## config.mk

```make
export PLATFORM = asap7
export DESIGN_NAME = ifetch_queue
export DESIGN_NICKNAME = d
export VERILOG_FILES = /design/src/rtl/pipe_pkg.sv /design/src/rtl/fetch_fifo.sv /design/src/rtl/ifetch_queue.sv
export SDC_FILE = /design/constraint.sdc
export NUM_CORES = 1
export LEC_CHECK = 0
export ABC_AREA = 0
export BUFFER_PORTS_ARGS = -buffer_cell BUFx2_ASAP7_75t_R
export CAP_MARGIN = 5
export CORE_MARGIN = 1.5
export CORE_UTILIZATION = 30
export CORNER = BC
export CTS_BUF_LIST = BUFx16f_ASAP7_75t_R
export DETAILED_ROUTE_END_ITERATION = 6
export PLACE_DENSITY = 0.45
export SYNTH_ARGS = -nofsm -noshare
export SYNTH_HDL_FRONTEND = slang
export SYNTH_SLANG_ARGS = --single-unit
export TNS_END_PERCENT = 20
```

## constraint.sdc

```tcl
# times in ps, capacitances in fF
create_clock -name clock -period 400 [get_ports clock]
set_clock_uncertainty 20 [all_clocks]
set_input_delay 20 -clock clock [delete_from_list [all_inputs] [get_ports clock]]
set_output_delay 20 -clock clock [all_outputs]
set_load 1 [all_outputs]
```

## src/rtl/pipe_pkg.sv

```systemverilog
// rtl/pipe_pkg.sv - shared fetch-path constants and the queue entry type
package pipe_pkg;

    localparam int INSTR_W = 32;
    localparam int ADDR_W  = 32;

    localparam logic [INSTR_W-1:0] NOP_INSTR = '0;

    typedef struct packed {
        logic [INSTR_W-1:0] ir;
        logic [ADDR_W-1:0]  pc4;
    } fetch_entry_t;

endpackage

```

## src/rtl/fetch_fifo.sv

```systemverilog
// rtl/fetch_fifo.sv - in-order buffer of fetched words; flush beats a same-cycle push
module fetch_fifo
    import pipe_pkg::*;
#(
    parameter int DEPTH = 4
) (
    input  logic                           clock,
    input  logic                           reset,
    input  logic                           push_i,
    input  fetch_entry_t                   push_data_i,
    input  logic                           pop_i,
    input  logic                           flush_i,
    output fetch_entry_t                   head_o,
    output logic [$clog2(DEPTH+1)-1:0]     count_o
);

    localparam int PW = (DEPTH > 1) ? $clog2(DEPTH) : 1;
    localparam int CW = $clog2(DEPTH+1);

    fetch_entry_t   mem_q [DEPTH];
    logic [PW-1:0]  wr_ptr_q, rd_ptr_q;
    logic [CW-1:0]  count_q;

    function automatic logic [PW-1:0] ptr_inc(input logic [PW-1:0] p);
        return (p == PW'(DEPTH-1)) ? '0 : p + 1'b1;
    endfunction

    always_ff @(posedge clock) begin
        if (reset || flush_i) begin
            wr_ptr_q <= '0;
            rd_ptr_q <= '0;
            count_q  <= '0;
        end else begin
            if (push_i) wr_ptr_q <= ptr_inc(wr_ptr_q);
            if (pop_i)  rd_ptr_q <= ptr_inc(rd_ptr_q);
            count_q <= count_q + CW'(push_i) - CW'(pop_i);
        end
    end

    // Storage needs no reset: the count alone decides what is valid.
    always_ff @(posedge clock) begin
        if (!reset && !flush_i && push_i) mem_q[wr_ptr_q] <= push_data_i;
    end

    assign head_o  = mem_q[rd_ptr_q];
    assign count_o = count_q;

endmodule

```

## src/rtl/ifetch_queue.sv

```systemverilog
// rtl/ifetch_queue.sv - PC owner, credit-limited fetch issue, response drop and IF/ID register
module ifetch_queue
    import pipe_pkg::*;
#(
    parameter int                DEPTH    = 4,
    parameter logic [ADDR_W-1:0] RESET_PC = 32'h0
) (
    input  logic                clock,
    input  logic                reset,
    input  logic                stall,
    input  logic                redirect,
    input  logic [ADDR_W-1:0]   redirect_pc,
    output logic                imem_req,
    output logic [ADDR_W-1:0]   imem_addr,
    input  logic                imem_ack,
    input  logic                imem_rvalid,
    input  logic [INSTR_W-1:0]  imem_rdata,
    output logic                ifid_valid,
    output logic [INSTR_W-1:0]  ifid_ir,
    output logic [ADDR_W-1:0]   ifid_pc4
);

    localparam int CW = $clog2(DEPTH+1);

    logic [ADDR_W-1:0]  fetch_pc_q, fetch_pc_d;
    logic [ADDR_W-1:0]  resp_pc_q, resp_pc_d;
    logic [CW-1:0]      outst_q, outst_d;
    logic [CW-1:0]      drop_q, drop_d;
    logic               ifid_valid_q, ifid_valid_d;
    logic [INSTR_W-1:0] ifid_ir_q, ifid_ir_d;
    logic [ADDR_W-1:0]  ifid_pc4_q, ifid_pc4_d;

    logic [CW-1:0]      cnt;
    logic [CW:0]        inflight;
    logic               redirect_go, accept, rsp_keep, pop;
    logic [ADDR_W-1:0]  target_pc;
    fetch_entry_t       head, push_entry;

    // A redirect only counts when ID is not holding the pipeline.
    assign redirect_go = redirect & ~stall;
    assign target_pc   = redirect_pc & ~ADDR_W'(3);
    assign inflight    = {1'b0, outst_q} + {1'b0, cnt};
    assign imem_req    = ~reset & ~redirect_go & (inflight < (CW+1)'(DEPTH));
    assign imem_addr   = fetch_pc_q;
    assign accept      = imem_req & imem_ack;
    assign rsp_keep    = imem_rvalid & (drop_q == '0);
    assign pop         = ~stall & ~redirect & (cnt != '0);
    assign push_entry  = '{ir: imem_rdata, pc4: resp_pc_q + ADDR_W'(4)};

    fetch_fifo #(.DEPTH(DEPTH)) u_fifo (
        .clock       (clock),
        .reset       (reset),
        .push_i      (rsp_keep),
        .push_data_i (push_entry),
        .pop_i       (pop),
        .flush_i     (redirect_go),
        .head_o      (head),
        .count_o     (cnt)
    );

    always_comb begin
        fetch_pc_d   = fetch_pc_q;
        resp_pc_d    = resp_pc_q;
        outst_d      = outst_q + CW'(accept) - CW'(imem_rvalid);
        drop_d       = drop_q;
        ifid_valid_d = ifid_valid_q;
        ifid_ir_d    = ifid_ir_q;
        ifid_pc4_d   = ifid_pc4_q;

        if (accept)                         fetch_pc_d = fetch_pc_q + ADDR_W'(4);
        if (rsp_keep)                       resp_pc_d  = resp_pc_q + ADDR_W'(4);
        if (imem_rvalid && drop_q != '0)    drop_d     = drop_q - 1'b1;

        // Every response still owed after this cycle belongs to the old path.
        if (redirect_go) begin
            fetch_pc_d = target_pc;
            resp_pc_d  = target_pc;
            drop_d     = outst_q - CW'(imem_rvalid);
        end

        if (!stall) begin
            if (pop) begin
                ifid_valid_d = 1'b1;
                ifid_ir_d    = head.ir;
                ifid_pc4_d   = head.pc4;
            end else begin
                ifid_valid_d = 1'b0;
                ifid_ir_d    = NOP_INSTR;
            end
        end
    end

    always_ff @(posedge clock) begin
        if (reset) begin
            fetch_pc_q   <= RESET_PC;
            resp_pc_q    <= RESET_PC;
            outst_q      <= '0;
            drop_q       <= '0;
            ifid_valid_q <= 1'b0;
            ifid_ir_q    <= NOP_INSTR;
            ifid_pc4_q   <= '0;
        end else begin
            fetch_pc_q   <= fetch_pc_d;
            resp_pc_q    <= resp_pc_d;
            outst_q      <= outst_d;
            drop_q       <= drop_d;
            ifid_valid_q <= ifid_valid_d;
            ifid_ir_q    <= ifid_ir_d;
            ifid_pc4_q   <= ifid_pc4_d;
        end
    end

    assign ifid_valid = ifid_valid_q;
    assign ifid_ir    = ifid_ir_q;
    assign ifid_pc4   = ifid_pc4_q;

endmodule

```

After elaboration in Yosys (flattened, before gate mapping):

Memories as Yosys holds them, arrays and structs flattened. A register that Yosys moved wholly into a read port is not among the register bits.
Index checks and enable logic that the tools add are counted.

* memories kept: 1
* RAM bits: 256
* register bits after elaboration: 142
* logic and storage cells: 66
* output and inout bits: 98

Memories
* u_fifo.mem_q: depth 4, width 64, rd ports 1, clocked after Yosys merged registers in 1, wr ports 1, RTL line fetch_fifo.sv:20 `fetch_entry_t mem_q [DEPTH];`

* bitwise logic cells: 11
* equality and inequality tests: 2
* magnitude comparators: 1
* add/subtract/negate cells: 11
* reductions and logical operators: 14
* mux-type cells: 14

Operators with widths (count)
* $mux W32: 5
* $add A32 B3 Y32 const B: 2
* $sub A3 B1 Y3: 3
* $mux W2: 4
* $and A1 B1 Y1: 7
* $add A3 B1 Y3: 2
* $mux W3: 2
* $reduce_bool A2 Y1: 3
* $reduce_bool A3 Y1: 2
* $add A2 B1 Y2 const B: 2
* $add A3 B3 Y4: 1
* $eq A2 B2 Y1 const B: 2
* $lt A4 B3 Y1 const B: 1
* $not A1 Y1: 4
* $logic_and A1 B1 Y1: 3
* $logic_not A3 Y1: 1
* $mux W1: 3
* $sub A3 B1 Y3 const B: 1
* $logic_not A1 Y1: 2
* $reduce_and A2 Y1: 1
* $reduce_or A2 Y1: 1
* $logic_or A1 B1 Y1: 1

Depth between registers and ports, before layout:

Gate-level depths: netlist (run 1).

* depth after elaboration: 8
* mapped depth: 10

By module:

Synthesis (run 1) repeated with hierarchy kept, for this count alone.

* cells, all modules: 2432
* area total of the unflattened synthesis: 296.353 um^2

By module, submodules not included
* fetch_fifo: times used 1, seq. area each 77.274 um^2, area each 186.055 um^2, cells each 1543
* ifetch_queue: times used 1, seq. area each 38.200 um^2, area each 110.298 um^2, cells each 889

Worst setup path after synthesis (run 1):

Ideal clock, no wire load.

* path type: reg2reg
* from: reg outst_q[1]
* to: reg outst_q[2]
* data required time: 365.0 ps
* setup slack: 119.1 ps
* stages on the path, launching flop included: 10
* clock period less this slack: 280.9 ps
* arrival time: 245.9 ps
* library setup time: 15.0 ps
* cell sequence: DFFHQNx1 -> NAND2x1 -> AOI211x1 -> BUFx2 -> AO21x1 -> AOI21x1 -> FAx1 -> XNOR2x2 -> XNOR2x2 -> AND2x2

* word-level cells in the longest chain between the ends: 6

Ends and longest elaborated chain
* start: declaration: RTL line ifetch_queue.sv:27 `logic [CW-1:0] outst_q, outst_d;`
* start signal: assignment: RTL line ifetch_queue.sv:105 `outst_q <= outst_d;`
* $add A3 B3 Y4: RTL line ifetch_queue.sv:42 `assign inflight = {1'b0, outst_q} + {1'b0, cnt};`
* $lt A4 B3 Y1: RTL line ifetch_queue.sv:43 `assign imem_req = ~reset & ~redirect_go & (inflight < (CW+1)'(DEPTH));`
* $and A1 B1 Y1: RTL line ifetch_queue.sv:43
* $and A1 B1 Y1: RTL line ifetch_queue.sv:45 `assign accept = imem_req & imem_ack;`
* $add A3 B1 Y3 *: RTL line ifetch_queue.sv:64 `outst_d = outst_q + CW'(accept) - CW'(imem_rvalid);`
* $sub A3 B1 Y3 *: RTL line ifetch_queue.sv:64

Every way passes the cells marked *; elsewhere a longest branch is shown, timed or not.
A chain may end at the register's enable or synchronous reset.

Worst setup path in the final report (run 1):

* from: reg drop_q[0]
* to: mem u_fifo.mem_q[0][63] in the netlist's numbering

* word-level cells in the longest chain between the ends: 5

Ends and longest elaborated chain
* start: declaration: RTL line ifetch_queue.sv:28 `logic [CW-1:0] drop_q, drop_d;`
* start signal: assignment: RTL line ifetch_queue.sv:106 `drop_q <= drop_d;`
* $logic_not A3 Y1: RTL line ifetch_queue.sv:46 `assign rsp_keep = imem_rvalid & (drop_q == '0);`
* $and A1 B1 Y1: RTL line ifetch_queue.sv:46
* $logic_and A1 B1 Y1: RTL line fetch_fifo.sv:42 `if (!reset && !flush_i && push_i) mem_q[wr_ptr_q] <= push_data_i;`
* $mux W1: RTL line fetch_fifo.sv:42
* $mux W1 (not written as such): RTL line fetch_fifo.sv:42
* end: declaration: RTL line fetch_fifo.sv:20

No other way between the ends.

==> flow_metrics.tcl, run 1 <==
set metrics [dict create \
    drive_gt1_share_pct 44.57 \
    drv_cap 0 \
    die_width_um 33.07 \
    antenna_left 0 \
    root_buffer "BUFx16f" \
    endpoint_kind "register" \
    cts_sinks 386 \
    fin_setup_tns_ps 0 \
    hold_viol 0 \
    routed-wl-m3_um 3223 \
    cts_tree "built" \
    fp-row-count 110 \
    h-tree-depth 1 \
    r2r_slack_ps 52 \
    synth_top_area_share_pct 41.51 \
    m2_length_um 3096 \
    syn-instance-count 2141 \
    synth_common_cells "386 x DFFHQNx1, 267 x NAND2x1, 248 x INVx1" \
    clock_path_buffers 3 \
    arrival_ps 380 \
    fin_cells 2854 \
    place_congestion 0.5291 \
    ios 168 \
    design_area_um2 318.5 \
    core_um2 891.7 \
    hpwl_um 4250 \
    yosysUniqueCellTypes 39 \
    area.growth.synth_to_final_pct 17.47 \
    p_total_mw 4.686 \
    placed_area_um2 282.4 \
    worst_hold_path_type "in2reg" \
    via_per_inst 7.041 \
    dieArea_um2 1093 \
    dr.pass1.iters 4 \
    fin_hold_ws_ps 4.816 \
    clkLatencyLatePin_ps 64 \
    slew_headroom_pct 50.44 \
    yosysMostFrequentCell "DFFHQNx1" \
    cp-endpoint "u_fifo.mem_q[0][63]" \
    globalRouteOverflowTotal 0 \
    reg2regPathDepth 7 \
    crit_start "drop_q[0]" \
    grt_pass1_wl_um 10410 \
    antenna_cells_inserted 0 \
    grt_max_degree 132 \
    startpoint_type "register" \
    setup_ws_ps 52.30 \
    leakagePower_nw 212.1 \
    synth.area.top_cells "DFFHQNx1 42%, NAND2x1 8.6%, OA211x2 7.6%" \
    period_needed_ps 347.7 \
    synth_area_um2 271.2 \
    synth_top_area_cell "DFFHQNx1" \
    worstReg2RegStart "drop_q[0]" \
    synth-seq-cells 386 \
    post-route-util_pct 35.72 \
    syn_area_per_cell_um2 0.1267 \
    grtUsageTotal_pct 7.299 \
    max_freq_mhz 2876 \
    routed_wl_um 6879 \
    start_util_pct 30.41 \
    route.vias.total 20094 \
    ctsResizeCount 0 \
    async_flop_share_pct 0 \
    irDropWorstVdd_uv 5624 \
    placed_cells 2453 \
    cp_max_fo 37 \
    drtIter0Drc 426 \
    setup_violations 0 \
    grt_pass1_vias 18560 \
    dp_slack_ps 63.94 \
    synth-seq-area-share_pct 41.51 \
    final_max_slew_viol_count 0 \
    wl_per_cell_um 2.410 \
    drcViolationCount 0 \
    ys.warnings.count 1 \
    post_cts.repair.setup_buffers 0 \
    worstSetupPathType "reg2reg" \
    cellPowerDensity_nw_per_um2 14710 \
    clk_pin_slew_ps 15 \
    outcome "completed" \
    port_buffers 161 \
    crit_required_ps 433 \
    cts_buffers 24 \
    rsz0062_at_grt "no" \
    worstMarginPinSlew_ps 158.6 \
    wl_m4_um 437 \
    fin_crit_sh_pct 86.92 \
    nets 2634 \
    worstReg2RegEnd "u_fifo.mem_q[0][63]" \
    cts_hold_buf 359 \
    die_y_um 33.07 \
    synth_flop_cell "DFFHQNx1" \
]
-- sequential cells by signal (all words and copies together) (netlist names), named ones only --
register / count
u_fifo.count_o: 3
drop_q: 3
u_fifo.mem_q: 248
ifid_valid: 1
imem_addr: 30
u_fifo.rd_ptr_q: 2
outst_q: 3
ifid_ir: 32
resp_pc_q: 30
u_fifo.wr_ptr_q: 2
ifid_pc4: 30
-- power breakdown --
part	total (mW)	internal, mW	switching (mW)
clock network	1.19	0.615	0.578
logic	1.28	0.790	0.490
registers	2.21	1.98	0.233
total	4.69	3.39	1.30
-- worst min path at each step --
stage | start | end | slack, ps | cells past startpoint
detailed placement | redirect_pc[23] | imem_addr[23] | 17 | 2
finish | imem_rdata[0] | u_fifo.mem_q[3][32] | 5 | 6
CTS | redirect_pc[27] | resp_pc_q[27] | 0.4 | 7
global placement | redirect_pc[23] | imem_addr[23] | 18 | 2
floorplan | redirect_pc[23] | imem_addr[23] | 3 | 1
global route | imem_rdata[0] | u_fifo.mem_q[1][32] | 4 | 6
-- area by class of cell --
cell class	count	area, um^2
inverter	248	10.86
multi-input combinational	1340	134.8
tie	4	0.1750
timing repair buffer	558	42.11
fill	4395	573.2
clock buffer	26	8.340
tap	276	8.048
clock inverter	16	1.633
sequential	386	112.6
-- logic make-up (layout without fill, tap and decap cells) --
logic type / after synthesis / in the layout / synth area share, %
xor+xnor: 44 / 44 / 2.613
other cells: 1 / 4 / 0.01613
flops: 386 / 386 / 41.51
fa+ha+maj: 2 / 2 / 0.1505
compound gates: 621 / 621 / 24.49
buf+inv: 414 / 848 / 8.888
simple gates: 673 / 673 / 22.34
-- layer usage --
layer | global-route usage (%) | vias to the layer above | part of all wire (%)
M1 | - | 7981 | -
M2 | 18.42 | 11196 | 45
M3 | 14.64 | 795 | 47
M4 | 1.310 | 122 | 6.4
M5 | 0.9702 | 0 | 1.8
M6 | 0 | 0 | 0
M7 | 0 | - | 0
-- critical path: stages, from the launching register on --
cell and delay, ps:
DFFHQNx1 56, AND4x1 46, OA211x2 64, AND3x4 53, BUFx3 41, NOR2x1 12, AO21x1 13, BUFx2 13
-- placed cells by master (no fill, tap or decap), types with 11 or more instances in the layout --
| cell type | n |
|---|---|
| BUFx2 | 520 |
| DFFHQNx1 | 385 |
| NAND2x1 | 267 |
| INVx1 | 249 |
| AO21x1 | 191 |
| OA21x2 | 179 |
| OA211x2 | 176 |
| AND2x2 | 116 |
| NOR2x1 | 81 |
| OR3x1 | 79 |
| AND3x1 | 43 |
| XNOR2x2 | 31 |
| BUFx16f | 26 |
| OR4x1 | 25 |
| BUFx3 | 23 |
| OR2x2 | 18 |
| OAI21x1 | 18 |
| AO32x1 | 17 |
| AND4x1 | 16 |
| BUFx6f | 15 |
| XOR2x2 | 11 |
(Power assumes the default switching activity.)
==> inputs of run 2 (changes only) <==
- clock period: 400 -> 430 ps (I/O delays scaled with it)
==> flow_metrics.tcl, run 2 (synthesis gave the netlist of run 1 again) <==
set metrics [dict create \
    start_util_pct 30.41 \
    grt_pass1_vias 18506 \
    post_cts.repair.setup_buffers 0 \
    fp-row-count 110 \
    irDropWorstVdd_uv 4697 \
    drv_cap 0 \
    leakagePower_nw 211.1 \
    routed_wl_um 6803 \
    power_frac_seq_pct 47.5 \
    design_area_um2 317.2 \
    h-tree-depth 1 \
    arrival_ps 370 \
    crit_required_ps 462 \
    placed_cells 2452 \
    die_width_um 33.07 \
    antenna_cells_inserted 0 \
    cp_num_buf_inv 3 \
    globalRouteOverflowTotal 0 \
    crit_start "drop_q[0]" \
    fin_setup_tns_ps 0 \
    drtIter0Drc 443 \
    grt_max_degree 132 \
    grtUsageTotal_pct 7.230 \
    dieArea_um2 1093 \
    outcome "completed" \
    drive_gt1_share_pct 44.37 \
    via_per_inst 7.066 \
    reg2regPathDepth 8 \
    clk_pin_slew_ps 19 \
    slowest_stage "AND3x4" \
    worst_hold_path_type "in2reg" \
    cts_tree "built" \
    die_y_um 33.07 \
    max_freq_mhz 2960 \
    final_max_slew_viol_count 0 \
    worstReg2RegEnd "u_fifo.mem_q[0][33]" \
    antenna_left 0 \
    nets 2620 \
    clkLatencyLatePin_ps 65 \
    cts_buffers 23 \
    m2_length_um 3085 \
    hpwl_um 4189 \
    wl_m4_um 427 \
    r2r_slack_ps 92 \
    p_sw_mw 1.202 \
    worstReg2RegStart "drop_q[0]" \
    worstMarginPinSlew_ps 174.2 \
    placed_area_um2 282.4 \
    cp_max_fo 60 \
    endpoint_kind "register" \
    fin_cells 2841 \
    fin_crit_sh_pct 78.57 \
    startpoint_type "register" \
    ios 168 \
    rsz0062_at_grt "no" \
    intPower_mw 3.127 \
    clock_path_buffers 3 \
    layout_common_cells "508 x BUFx2, 385 x DFFHQNx1, 267 x NAND2x1" \
    path_common_cell "BUFx6f" \
    path_cells "AND4x1 -> BUFx6f -> OA211x2 -> AND3x4 -> BUFx6f -> NOR2x1 -> AO21x1 -> BUFx2" \
    setup_violations 0 \
    dr.max_layer_used "M5" \
    root_buffer "BUFx16f" \
    wl_per_cell_um 2.395 \
    place_congestion 0.5237 \
    area.growth.synth_to_final_pct 16.98 \
    cp-endpoint "u_fifo.mem_q[0][33]" \
    combPwrFrac_pct 27.5 \
    drcViolationCount 0 \
    port_buffers 161 \
    regMostFlops "u_fifo.mem_q" \
    cts_sinks 386 \
    hold_viol 0 \
    slew_headroom_pct 45.55 \
    swShare_pct 27.76 \
    period_needed_ps 337.9 \
    cellPowerDensity_nw_per_um2 13650 \
    worstSetupPathType "reg2reg" \
    grt_pass1_wl_um 10280 \
    cp.depth 8 \
    ctsResizeCount 0 \
    final_common_cell "BUFx2" \
    routed-wl-m3_um 3169 \
    largest_register_ffs 248 \
    route.vias.total 20074 \
    path_delay_family "simple AND/OR/NAND/NOR gates" \
    slowest_delay_ps 63 \
    pwr-share-clk_pct 25.0 \
    dr.pass1.iters 4 \
    core_um2 891.7 \
]
run 2: changes by cell type in the layout (fill, tap and decap cells not counted), sizes merged:
| cell | delta |
|---|---|
| BUF | -14 |
| INV | +2 |
| CKINVDC | -1 |
run 2: worst reg2reg max path, stage by stage, from the launching register on:
cell and delay, ps:
DFFHQNx1 56, AND4x1 22, BUFx6f 23, OA211x2 56, AND3x4 65, BUFx6f 49, NOR2x1 13, AO21x1 12
BUFx2 13
run 2: worst min-delay path by stage:
stage | start | endpoint | slack, ps | cells past startpoint
3_3_place_gp | redirect_pc[23] | imem_addr[23] | 19 | 2
6_report | imem_rdata[5] | u_fifo.mem_q[3][37] | 6 | 6
4_1_cts | imem_rdata[1] | u_fifo.mem_q[1][33] | 0.2 | 6
5_1_grt | imem_rdata[4] | u_fifo.mem_q[1][36] | 2 | 6
2_1_floorplan | redirect_pc[23] | imem_addr[23] | 4 | 1
3_5_place_dp | redirect_pc[23] | imem_addr[23] | 19 | 2
run 2: final cells by class:
type                    instances  area [um^2]
tie cells                       4       0.1750
inverters                     248        10.86
flip-flops and latches        386        112.6
clock inverters                17        1.531
fillers                      4348        574.5
clock buffers                  25        8.019
repair buffers                545        41.20
well taps                     276        8.048
multi-input cells            1340        134.8
run 2: through the flow:
stage	hold WS, ps	total power, mW	utilization (%)	setup WS (ps)
detailed placement	18.85	3.175	31.67	100.7
floorplan	4.121	3.031	-	149.1
finish	5.570	4.329	35.57	92.14
global placement	19.22	3.166	31.67	101.9
CTS	0.2180	4.358	35.57	90.25
global route	2.408	4.465	35.57	77.96
run 2: timing repair:
action | in CTS | in global routing
setup endpoints to repair | 0 | 0
hold endpoints to repair | 193 | 0
hold buffers | 347 | 0
run 2: power by group through the flow:
stage	logic, mW	registers (mW)	clock network (mW)
2_1_floorplan	0.945	2.09	0
3_3_place_gp	1.06	2.10	0
3_5_place_dp	1.07	2.10	0
4_1_cts	1.19	2.06	1.11
5_1_grt	1.25	2.07	1.14
6_report	1.19	2.06	1.08
run 2: per-layer routing:
metal / track usage [%] / vias up
M2: 18.23 / 11183
M7: 0 / -
M3: 14.43 / 822
M4: 1.359 / 117
M5: 1.010 / 0
M6: 0 / 0
M1: - / 7952
==> inputs of run 3 (changes only) <==
- PLACE_DENSITY: 0.45 -> 0.46
- clock period: 430 -> 300 ps (I/O delays scaled with it)
==> flow_metrics.tcl, run 3 (synthesis gave the netlist of run 1 again) <==
set metrics [dict create \
    antenna_left 0 \
    route.vias.total 20418 \
    outcome "completed" \
    cts_buffers 24 \
    crit_required_ps 339 \
    die_y_um 33.07 \
    worstMarginPinSlew_ps 144.7 \
    post_cts.repair.setup_buffers 0 \
    largest_register_ffs 248 \
    cts_sinks 386 \
    hpwl_um 4419 \
    clock_path_buffers 3 \
    worst_hold_path_type "in2reg" \
    final_common_cell "BUFx2" \
    setup_violations 0 \
    routed_wl_um 6952 \
    startpoint_type "register" \
    antenna_cells_inserted 0 \
    fin_crit_sh_pct 92.16 \
    p_sw_mw 1.725 \
    globalRouteOverflowTotal 0 \
    port_buffers 161 \
    max_freq_mhz 3617 \
    layout_common_cells "539 x BUFx2, 385 x DFFHQNx1, 267 x NAND2x1" \
    die_width_um 33.07 \
    swShare_pct 27.48 \
    h-tree-depth 1 \
    arrival_ps 315 \
    fp-row-count 110 \
    start_util_pct 30.41 \
    cp_max_fo 14 \
    drive_gt1_share_pct 45.61 \
    worstSetupPathType "reg2reg" \
    pwr-share-clk_pct 25.5 \
    cts_tree "built" \
    grtUsageTotal_pct 7.383 \
    clk_pin_slew_ps 15 \
    cellPowerDensity_nw_per_um2 19420 \
    power_frac_seq_pct 47.0 \
    via_per_inst 7.024 \
    drv_cap 0 \
    rsz0062_at_grt "no" \
    intPower_mw 4.552 \
    regMostFlops "u_fifo.mem_q" \
    slew_headroom_pct 54.79 \
    ios 168 \
    irDropWorstVdd_uv 5726 \
    place_congestion 0.5297 \
    core_um2 891.7 \
    period_needed_ps 276.5 \
    grt_pass1_vias 18662 \
    cts_hold_buf 378 \
    endpoint_kind "register" \
    drtIter0Drc 304 \
    clkLatencyLatePin_ps 65 \
    leakagePower_nw 218.5 \
    p_total_mw 6.277 \
    wl_per_cell_um 2.391 \
    grt_pass1_wl_um 10500 \
    area.growth.synth_to_final_pct 19.19 \
    combPwrFrac_pct 27.6 \
    ctsResizeCount 0 \
    root_buffer "BUFx16f" \
    final_max_slew_viol_count 0 \
    dr.pass1.iters 4 \
    grt_max_degree 72 \
    nets 2687 \
    drcViolationCount 0 \
    dieArea_um2 1093 \
    hold_viol 0 \
    fin_setup_tns_ps 0 \
]
run 3: through the flow:
| stage | utilization, % | hold WS (ps) | area, um^2 | setup WS (ps) | std cells |
|---|---|---|---|---|---|
| after floorplan | - | -2.379 | 271.3 | 19.05 | 2144 |
| after global placement | 32.07 | 12.80 | 286.0 | 41.92 | 2487 |
| after detailed placement | 32.07 | 12.51 | 286.0 | 40.98 | 2487 |
| after CTS | 36.25 | 0.5346 | 323.2 | 27.04 | 2907 |
| after global routing | 36.25 | 6.344 | 323.2 | 18.93 | 2907 |
| final | 36.25 | 6.818 | 323.2 | 23.51 | 2907 |
run 3: cell type report:
class / count / area (um^2)
Clock buffer: 27 / 8.661
Clock inverter: 15 / 0.9914
Fill cell: 4351 / 568.5
Inverter: 248 / 10.86
Multi-Input combinational cell: 1340 / 134.8
Sequential cell: 386 / 112.6
Tap cell: 276 / 8.048
Tie cell: 4 / 0.1750
Timing Repair Buffer: 611 / 47.11
run 3: power by group through the flow:
| stage | Sequential [mW] | Combinational, mW | Clock [mW] |
|---|---|---|---|
| after floorplan | 2.99 | 1.35 | 0 |
| after global placement | 3.01 | 1.54 | 0 |
| after detailed placement | 3.01 | 1.55 | 0 |
| after CTS | 2.95 | 1.74 | 1.62 |
| after global routing | 2.97 | 1.82 | 1.67 |
| final | 2.95 | 1.73 | 1.60 |
run 3: worst max-delay path: stages (launching register included):
cell and delay (ps):
DFFHQNx1 49, OR4x1 48, OR3x2 49, OR4x1 41, OR3x1 23, AO32x1 21, BUFx2 14
run 3: worst paths after layout:
kind / startpoint / end / slack [ps] / depth (start not counted)
hold / removal: redirect_pc[29] / imem_addr[29] / 7 / 7
setup / recovery: imem_addr[3] / imem_addr[23] / 24 / 6
setup reg to reg: imem_addr[3] / imem_addr[23] / 24 / 6
hold reg to reg: u_fifo.mem_q[2][31] / u_fifo.mem_q[2][31] / 21 / 1
run 3: layer usage:
layer	routed length [um]	GRT usage, %
M2	3143	18.66
M3	3263	14.80
M4	435	1.352
M5	110	0.9416
M6	0	0
M7	0	0
